[config.mk]
export PLATFORM = ihp-sg13g2
export DESIGN_NAME = tinyqv_prefetch_queue
export DESIGN_NICKNAME = d
export VERILOG_FILES = /design/src/rtl/tinyqv_prefetch_queue.sv
export SDC_FILE = /design/constraint.sdc
export NUM_CORES = 1
export LEC_CHECK = 0
export BUFFER_PORTS_ARGS = -buffer_cell sg13g2_buf_2
export CAP_MARGIN = 20
export CORE_MARGIN = 20
export CORE_UTILIZATION = 30
export DETAILED_ROUTE_END_ITERATION = 6
export SLEW_MARGIN = 20
export SYNTH_ARGS = -nofsm -noshare
export SYNTH_HDL_FRONTEND = slang
export SYNTH_SLANG_ARGS = --single-unit
export TNS_END_PERCENT = 5
[constraint.sdc]
create_clock -name clk -period 2.24 [get_ports clk]
set_input_delay 0.336 -clock clk [delete_from_list [all_inputs] [get_ports clk]]
set_output_delay 0.336 -clock clk [all_outputs]
set_load 0.02 [all_outputs]
[src/rtl/tinyqv_prefetch_queue.sv]
// -----------------------------------------------------------------------------
// tinyqv_prefetch_queue
//
// Instruction prefetch queue for the TinyQV core. It buffers 16-bit halfwords
// streamed by the QSPI instruction fetch engine. It presents the next complete
// RV32C (one halfword) or RV32 (two halfwords) instruction to the decoder,
// together with that instruction's halfword PC.
//
// The queue is a circular buffer of DEPTH halfwords. The read and write
// pointers carry one extra wrap bit, so count = wr - rd distinguishes full
// from empty. A redirect (branch/jump/ret) empties the queue, retargets both
// PCs and stops the fetch engine. The engine is then asked to restart at the
// new address.
//
// Parameters
//   DEPTH       halfword entries (power of 2, >= 4)
//   ADDR_BITS   halfword address width
//   RESET_ADDR  halfword address fetched first after reset
//
// Ports
//   clk, rst        clock, synchronous active-high reset
//   redirect        flush the queue and restart fetching at redirect_addr
//   redirect_addr   new halfword PC
//   fetch_addr      halfword address of the next halfword to be written
//   fetch_restart   ask the fetch engine to (re)start at fetch_addr
//   fetch_stall     fetch engine must not deliver its next halfword
//   fetch_started   fetch engine has begun streaming
//   fetch_stopped   fetch engine has stopped streaming
//   fetch_data      halfword from memory, valid when fetch_ready
//   fetch_ready     fetch_data valid this cycle
//   instr           {hw[rd+1], hw[rd]}; upper half meaningless for 16-bit instrs
//   instr_pc        halfword PC of instr
//   instr_len       2'b01 = 16-bit, 2'b10 = 32-bit
//   instr_avail     all halfwords of instr are present
//   instr_consume   decoder takes instr; queue advances by instr_len
//   level           halfwords currently held
//   overflow        sticky: a halfword arrived while the queue was full
// -----------------------------------------------------------------------------
module tinyqv_prefetch_queue #(
   parameter int DEPTH      = 8,
   parameter int ADDR_BITS  = 23,
   parameter int RESET_ADDR = 0
) (
   input  logic                       clk,
   input  logic                       rst,
   input  logic                       redirect,
   input  logic [ADDR_BITS-1:0]       redirect_addr,
   output logic [ADDR_BITS-1:0]       fetch_addr,
   output logic                       fetch_restart,
   output logic                       fetch_stall,
   input  logic                       fetch_started,
   input  logic                       fetch_stopped,
   input  logic [15:0]                fetch_data,
   input  logic                       fetch_ready,
   output logic [31:0]                instr,
   output logic [ADDR_BITS-1:0]       instr_pc,
   output logic [1:0]                 instr_len,
   output logic                       instr_avail,
   input  logic                       instr_consume,
   output logic [$clog2(DEPTH):0]     level,
   output logic                       overflow
);

   localparam int IDX_W = $clog2(DEPTH);
   localparam int PTR_W = IDX_W + 1;

   typedef enum logic {
      STOPPED = 1'b0,
      RUNNING = 1'b1
   } fetch_state_e;

   fetch_state_e state, state_next;

   logic [15:0]          mem [DEPTH];
   logic [PTR_W-1:0]     rd, wr;
   logic [PTR_W-1:0]     rd_plus1;
   logic [PTR_W-1:0]     count;
   logic [PTR_W-1:0]     len_ext;
   logic [PTR_W-1:0]     level_next;
   logic                 full;
   logic                 write_en;
   logic                 drop_en;
   logic                 consume_en;
   logic [15:0]          hw_lo, hw_hi;

   // ---------------------------------------------------------------------------
   // Occupancy and read side (combinational from registers)
   // ---------------------------------------------------------------------------
   assign count    = wr - rd;
   assign full     = (count == PTR_W'(DEPTH));
   assign level    = count;
   assign rd_plus1 = rd + PTR_W'(1);

   // Only the low IDX_W bits index the array, so a 32-bit instruction whose
   // first half sits in the last entry takes its second half from entry 0.
   assign hw_lo = mem[rd[IDX_W-1:0]];
   assign hw_hi = mem[rd_plus1[IDX_W-1:0]];
   assign instr = {hw_hi, hw_lo};

   assign instr_len   = (hw_lo[1:0] == 2'b11) ? 2'b10 : 2'b01;
   assign len_ext     = {{(PTR_W-2){1'b0}}, instr_len};
   assign instr_avail = (count >= len_ext);

   // ---------------------------------------------------------------------------
   // Write/consume qualification. A redirect discards both the incoming
   // halfword and any consume in the same cycle.
   // ---------------------------------------------------------------------------
   assign write_en   = !rst && !redirect && fetch_ready && (state == RUNNING) && !full;
   assign drop_en    = !rst && !redirect && fetch_ready && (state == RUNNING) && full;
   assign consume_en = !rst && !redirect && instr_consume && instr_avail;

   // The stall looks at next cycle's occupancy. The engine therefore sees it
   // while the halfword that fills the queue is still in flight, and it stops
   // before any overrun.
   always_comb begin
      // NOTE: every signal driven here gets a default first; a path that
      // leaves it unassigned would infer a latch.
      level_next = count;
      if (rst || redirect) begin
         level_next = '0;
      end else begin
         if (write_en)   level_next = level_next + PTR_W'(1);
         if (consume_en) level_next = level_next - len_ext;
      end
   end

   assign fetch_stall = (level_next >= PTR_W'(DEPTH));

   // ---------------------------------------------------------------------------
   // Fetch engine handshake FSM
   // ---------------------------------------------------------------------------
   always_comb begin
      state_next    = state;
      fetch_restart = 1'b0;
      case (state)
         STOPPED: begin
            fetch_restart = 1'b1;
            if (fetch_started) state_next = RUNNING;
         end
         RUNNING: begin
            if (fetch_stopped) state_next = STOPPED;
         end
         default: state_next = STOPPED;
      endcase
      // A redirect pulses fetch_restart low for one cycle. The engine
      // therefore sees a fresh restart request at the new address, even when
      // it was already waiting to start.
      if (redirect) begin
         state_next    = STOPPED;
         fetch_restart = 1'b0;
      end
      if (rst) fetch_restart = 1'b0;
   end

   // ---------------------------------------------------------------------------
   // Control state
   // ---------------------------------------------------------------------------
   // NOTE: sequential state uses non-blocking assignments only, so every
   // register samples the values from before the edge.
   always_ff @(posedge clk) begin
      if (rst) begin
         state      <= STOPPED;
         rd         <= '0;
         wr         <= '0;
         instr_pc   <= ADDR_BITS'(RESET_ADDR);
         fetch_addr <= ADDR_BITS'(RESET_ADDR);
         overflow   <= 1'b0;
      end else begin
         state <= state_next;
         if (redirect) begin
            rd         <= wr;
            instr_pc   <= redirect_addr;
            fetch_addr <= redirect_addr;
         end else begin
            if (write_en) begin
               wr         <= wr + PTR_W'(1);
               fetch_addr <= fetch_addr + ADDR_BITS'(1);
            end
            if (drop_en) overflow <= 1'b1;
            if (consume_en) begin
               rd       <= rd + len_ext;
               instr_pc <= instr_pc + {{(ADDR_BITS-2){1'b0}}, instr_len};
            end
         end
      end
   end

   // ---------------------------------------------------------------------------
   // Halfword storage
   // ---------------------------------------------------------------------------
   // NOTE: the array has no reset. Entries are read only when count says they
   // are valid, and leaving out the reset allows plain register or RAM
   // mapping.
   always_ff @(posedge clk) begin
      if (write_en) mem[wr[IDX_W-1:0]] <= fetch_data;
   end

endmodule

== After elaboration in Yosys (flattened, before gate mapping) ==
Memories as Yosys holds them, arrays and structs flattened. A register that Yosys moved wholly into a read port is not among the register bits.
Cells that the tools add are included.
Cells by class
  reductions and logical operators: 16
  mux-type cells: 21
  $add $sub $neg: 8
  bitwise logic cells: 2
  magnitude comparators: 2
  equal/unequal tests: 2
Operators with widths (number)
  $mux 23: 4
  $mux 4: 6
  $add 23x1->23 const B: 1
  $add 23x2->23: 1
  $add 4x1->4 const B: 2
  $logic_and 1x1->1: 7
  $mux 1: 7
  $mux 3: 2
  $add 4x2->4: 1
  $eq 4x4->1 const B: 1
  $ge 4x2->1: 1
  $ge 4x4->1 const B: 1
  $reduce_and 2->1: 2
  $reduce_bool 2->1: 2
  $sub 4x2->4: 1
  $sub 4x4->4: 1
  $add 3x1->3 const B: 1
  $logic_not 1->1: 3
  $eq 2x2->1 const B: 1
  $mux 2: 1
  $not 1->1: 2
  $pmux 1 s2: 1
  $reduce_or 2->1: 1
  $logic_or 1x1->1: 1
Storage, ports and cells
  memories kept: 1
  RAM bits: 128
  bits in registers: 56
  input bits: 46
Memories
  mem: words 8, width 16, rd ports 2, clocked after memory_dff 1, wr ports 1, line 74  | logic [15:0] mem [DEPTH];

== Longest topological paths before layout ==
  depth after elaboration: 11
  depth in mapped cells: 13
  gate-level depth less buffers: 9

== Worst setup path after synthesis ==
No wires, ideal clock.
  kind: flip-flop to output port
  from: register with a tool-made name
  to: output port instr[2]
  buffers on the path: 3
  data arrival time: 1.490 ns
  slack: 0.414 ns
  stages on the path, launching flop included: 6
  required time: 1.904 ns
  cell sequence: dfrbpq_1 buf_2 buf_1 buf_1 mux4_1 mux2_1
RTL lines
  end, declared: line 55  | output logic [31:0] instr,

== Final worst setup path ==
  from: register wr[0]
  to: output port fetch_stall
Between the ends
  word-level cells in the longest chain between the ends: 10
  elaborated cells between the ends (all ways): 13
  classes of those cells: 3 x add/sub; 2 x order compare; 1 x eq/ne; 4 x mux; 3 x reduce/logical
Ends and longest elaborated chain
  start, declared: line 75  | logic [PTR_W-1:0] rd, wr;
  start signal, assigned: line 176  | wr <= wr + PTR_W'(1);
  $sub 4x4->4 *: line 89  | assign count = wr - rd;
  parallel branches: the longest is 6 deep, another holds $add 4x1->4
  $mux 4 *: line 123  | if (consume_en) level_next = level_next - len_ext;
  $mux 4 *: line 119  | if (rst || redirect) begin
  $ge 4x4->1 *: line 127  | assign fetch_stall = (level_next >= PTR_W'(DEPTH));
  end, declared: line 50  | output logic fetch_stall,
Every way passes the cells marked *. The select of a mux whose other input is x is not followed.

==> results_dict.tcl <==
set metrics [dict create \
    dieArea_mm2 0.08514 \
    post-dp-hpwl_mm 32.04 \
    fanout_violations 1 \
    detailedRoute.firstPassIterationCount 4 \
    worstHoldPathCells 3 \
    tapcell.inserted 0 \
    antenna_violating_nets_post_route 0 \
    final-max-slew-violation-count 0 \
    layout_min_cycle_time_ns 2.184 \
    worst_hold_path.endpoint "instr_pc[20]" \
    synth_cell_type_count 37 \
    netlist_instances 882 \
    core-area_mm2 0.06180 \
    layout-drive-gt1-share_pct 18.18 \
    metal3_wirelength_mm 20.61 \
    layoutNonFillerInstCount 1265 \
    failed_checks "fanout limit" \
    yosys.cell_count.top_type "dfrbpq_1" \
    routed.top_layer "Metal5" \
    cts_tree "done" \
    layout_worst_path_cycle_share_pct 97.52 \
    end_kind "primary output" \
    wirelength_metal2_mm 20.46 \
    clock.fmax_mhz 457.8 \
    worst-setup-path-type "flop to primary output" \
    io_buffers 133 \
    globalRouteOverflowTotal 0 \
    nets 1308 \
    synthTopCellsByCount "187 x dfrbpq_1, 170 x mux2_1, 61 x buf_1, 60 x a21oi_1, 56 x mux4_1" \
    leakage_uw 2.556 \
    slew_hr_pct 83.33 \
    grt_max_degree 17 \
    synth.yosys.seq_area_share_pct 48.17 \
    drt-initial-drc-count 421 \
    cp_data_required_time_ns 1.90 \
    clock_buffers_created_by_tritoncts 49 \
    path_max_fanout 7 \
    drc_errors 0 \
    finalWorstSetupSlack_ns 0.05563 \
    reg2reg_from "rd[0]" \
    syn2layout_area_growth_pct 20.81 \
    setup_repair_after_global_routing_missed_its_margin "yes" \
    timing.critical_path.arrival_ns 1.85 \
    yosysTopAreaCellShare_pct 48.17 \
    clock-sinks 187 \
    fin_tns_setup_ns 0 \
    wirelength_mm 41.57 \
    tightestPinTransition_ns 0.4180 \
    floorplan.initialDensity_pct 30.78 \
    setup_viol 0 \
    place_inst 1205 \
    detailedPlace.worstSlack_ns 0.1037 \
    layout.filler_cells 3809 \
    vias 7715 \
    die-height_um 291.8 \
    synth.top_cells.by_area "dfrbpq_1 48%, mux2_1 16%, mux4_1 11%" \
    clock_latency_ns 0.38 \
    maxCapViolCount 0 \
    pin_count 134 \
    endpoints_failing_hold 0 \
    critPathLaunchType "flop" \
    synth_area_per_cell_um2 21.56 \
    cts_htree_levels 5 \
    wire_per_inst_um 32.86 \
    grt_first_pass_wirelength_mm 61.96 \
    synth_top_flop_cell "dfrbpq_1" \
    antenna_found_initial 0 \
    r2r_end "mem[6][9]" \
    root_buffer_cell "buf_8" \
    max-clock-path-buffers 3 \
    number_of_global_route_vias_before_repair 8419 \
    worst_setup_hold_path_clk_slew_ns 0.03 \
    peak_vdd_ir_v 0.004647 \
    groute.usage.overall_pct 6.381 \
    reg2regPathDepth 10 \
    hold_path.class "input pin to flop" \
    reg2reg_setup_slack_ns 0.14 \
    timing.hold.worst.start "redirect_addr[20]" \
    die-width_um 291.8 \
    p_per_area_mw_per_mm2 379.7 \
    synthDominantAreaCellType "dfrbpq_1" \
    fin_worst_skew_ns 0.01277 \
    globalplace.congestion 0.5602 \
    antenna_cells 0 \
    post_synth_instance_area_mm2 0.01902 \
    yosysWarnings 1 \
    route.detailed.vias_per_inst 6.099 \
    rows 65 \
    status "complete, but fails checks" \
    count_of_state_elements_after_synthesis 187 \
    metal4RoutedLength_um 475 \
]
==> worst max-delay path: stages (launching register included) <==
cell and delay, ns:
dfrbpq_1 0.19, buf_1 0.19, xor2_1 0.28, a21oi_1 0.16, a21oi_1 0.13, mux2_1 0.19, xnor2_1 0.10, and2_1 0.12
buf_2 0.10
==> worst max path at each step <==
stage           from  slack [ns]     endpoint
3_3_place_gp    flop        0.15     instr[8]
2_1_floorplan   flop        0.41     instr[2]
4_1_cts        rd[0]       -0.08  fetch_stall
6_report       wr[0]        0.06  fetch_stall
3_5_place_dp   wr[2]        0.10   mem[6][12]
5_1_grt        wr[0]       -0.11  fetch_stall
==> power by group <==
group          switching [µW]  internal, µW
Clock                    1070          2130
Combinational             389           370
Sequential               91.3          4670
Total                    1550          7170
==> metal layers <==
metal,track usage [%],vias up
Metal1,-,4011
Metal2,14.20,3572
Metal3,11.52,123
Metal4,0.03036,9
Metal5,0,-
==> state kept, by name, indices dropped and copies added, names as in the netlist, named ones only <==
name / cells
state: 1
fetch_addr: 23
overflow: 1
instr_pc: 23
wr: 4
mem: 128
rd: 4
==> timing repair <==
item	in CTS	in global routing
pin swaps	1	3
gates resized for setup	10	11
hold buffers	0	0
setup buffers	0	6
setup endpoints to repair	21	33
==> kinds of logic after synthesis <==
| group | synth area share [%] |
|---|---|
| AND/OR/NAND/NOR | 8.844 |
| AO/OA/AOI/OAI | 7.485 |
| flip-flops | 48.17 |
| multiplexers | 27.44 |
| other | 0.03816 |
| XOR/XNOR | 2.442 |
| buffers and inverters | 5.581 |
==> area by class of cell <==
cell class                      count  area, µm²  area share, %
Clock inverter                      5      27.22         0.1185
Timing Repair Buffer              236       2032          8.845
Tie cell                          187       1357          5.907
Sequential cell                   187       9165          39.89
Clock buffer                       49       1504          6.547
Inverter                           16      92.53         0.4027
Multi-Input combinational cell    585       8798          38.29
==> layout by cell type, fill, tap and decap left out, drive strengths merged, types with 18 or more instances in the layout <==
cell type  instances
nor2b             23
tiehi            187
mux2             170
nand4             19
a22oi             24
nor2              39
a21oi             62
buf              285
inv               21
dfrbpq           187
nand3             18
o21ai             50
mux4              56
nand2             27
==> through the flow <==
| step | util [%] | hold slack, ns | total power [µW] | cell area, µm² |
|---|---|---|---|---|
| after floorplan | - | 0.3066 | 5290 | 20370 |
| after global placement | 34.55 | 0.2829 | 5543 | 21350 |
| after detailed placement | 34.55 | 0.2878 | 5550 | 21350 |
| after CTS | 37.06 | 0.1252 | 8752 | 22900 |
| after global routing | 37.18 | 0.1270 | 8968 | 22980 |
| final | 37.18 | 0.1574 | 8724 | 22980 |
Note: power is estimated with default switching activity, not from simulation.
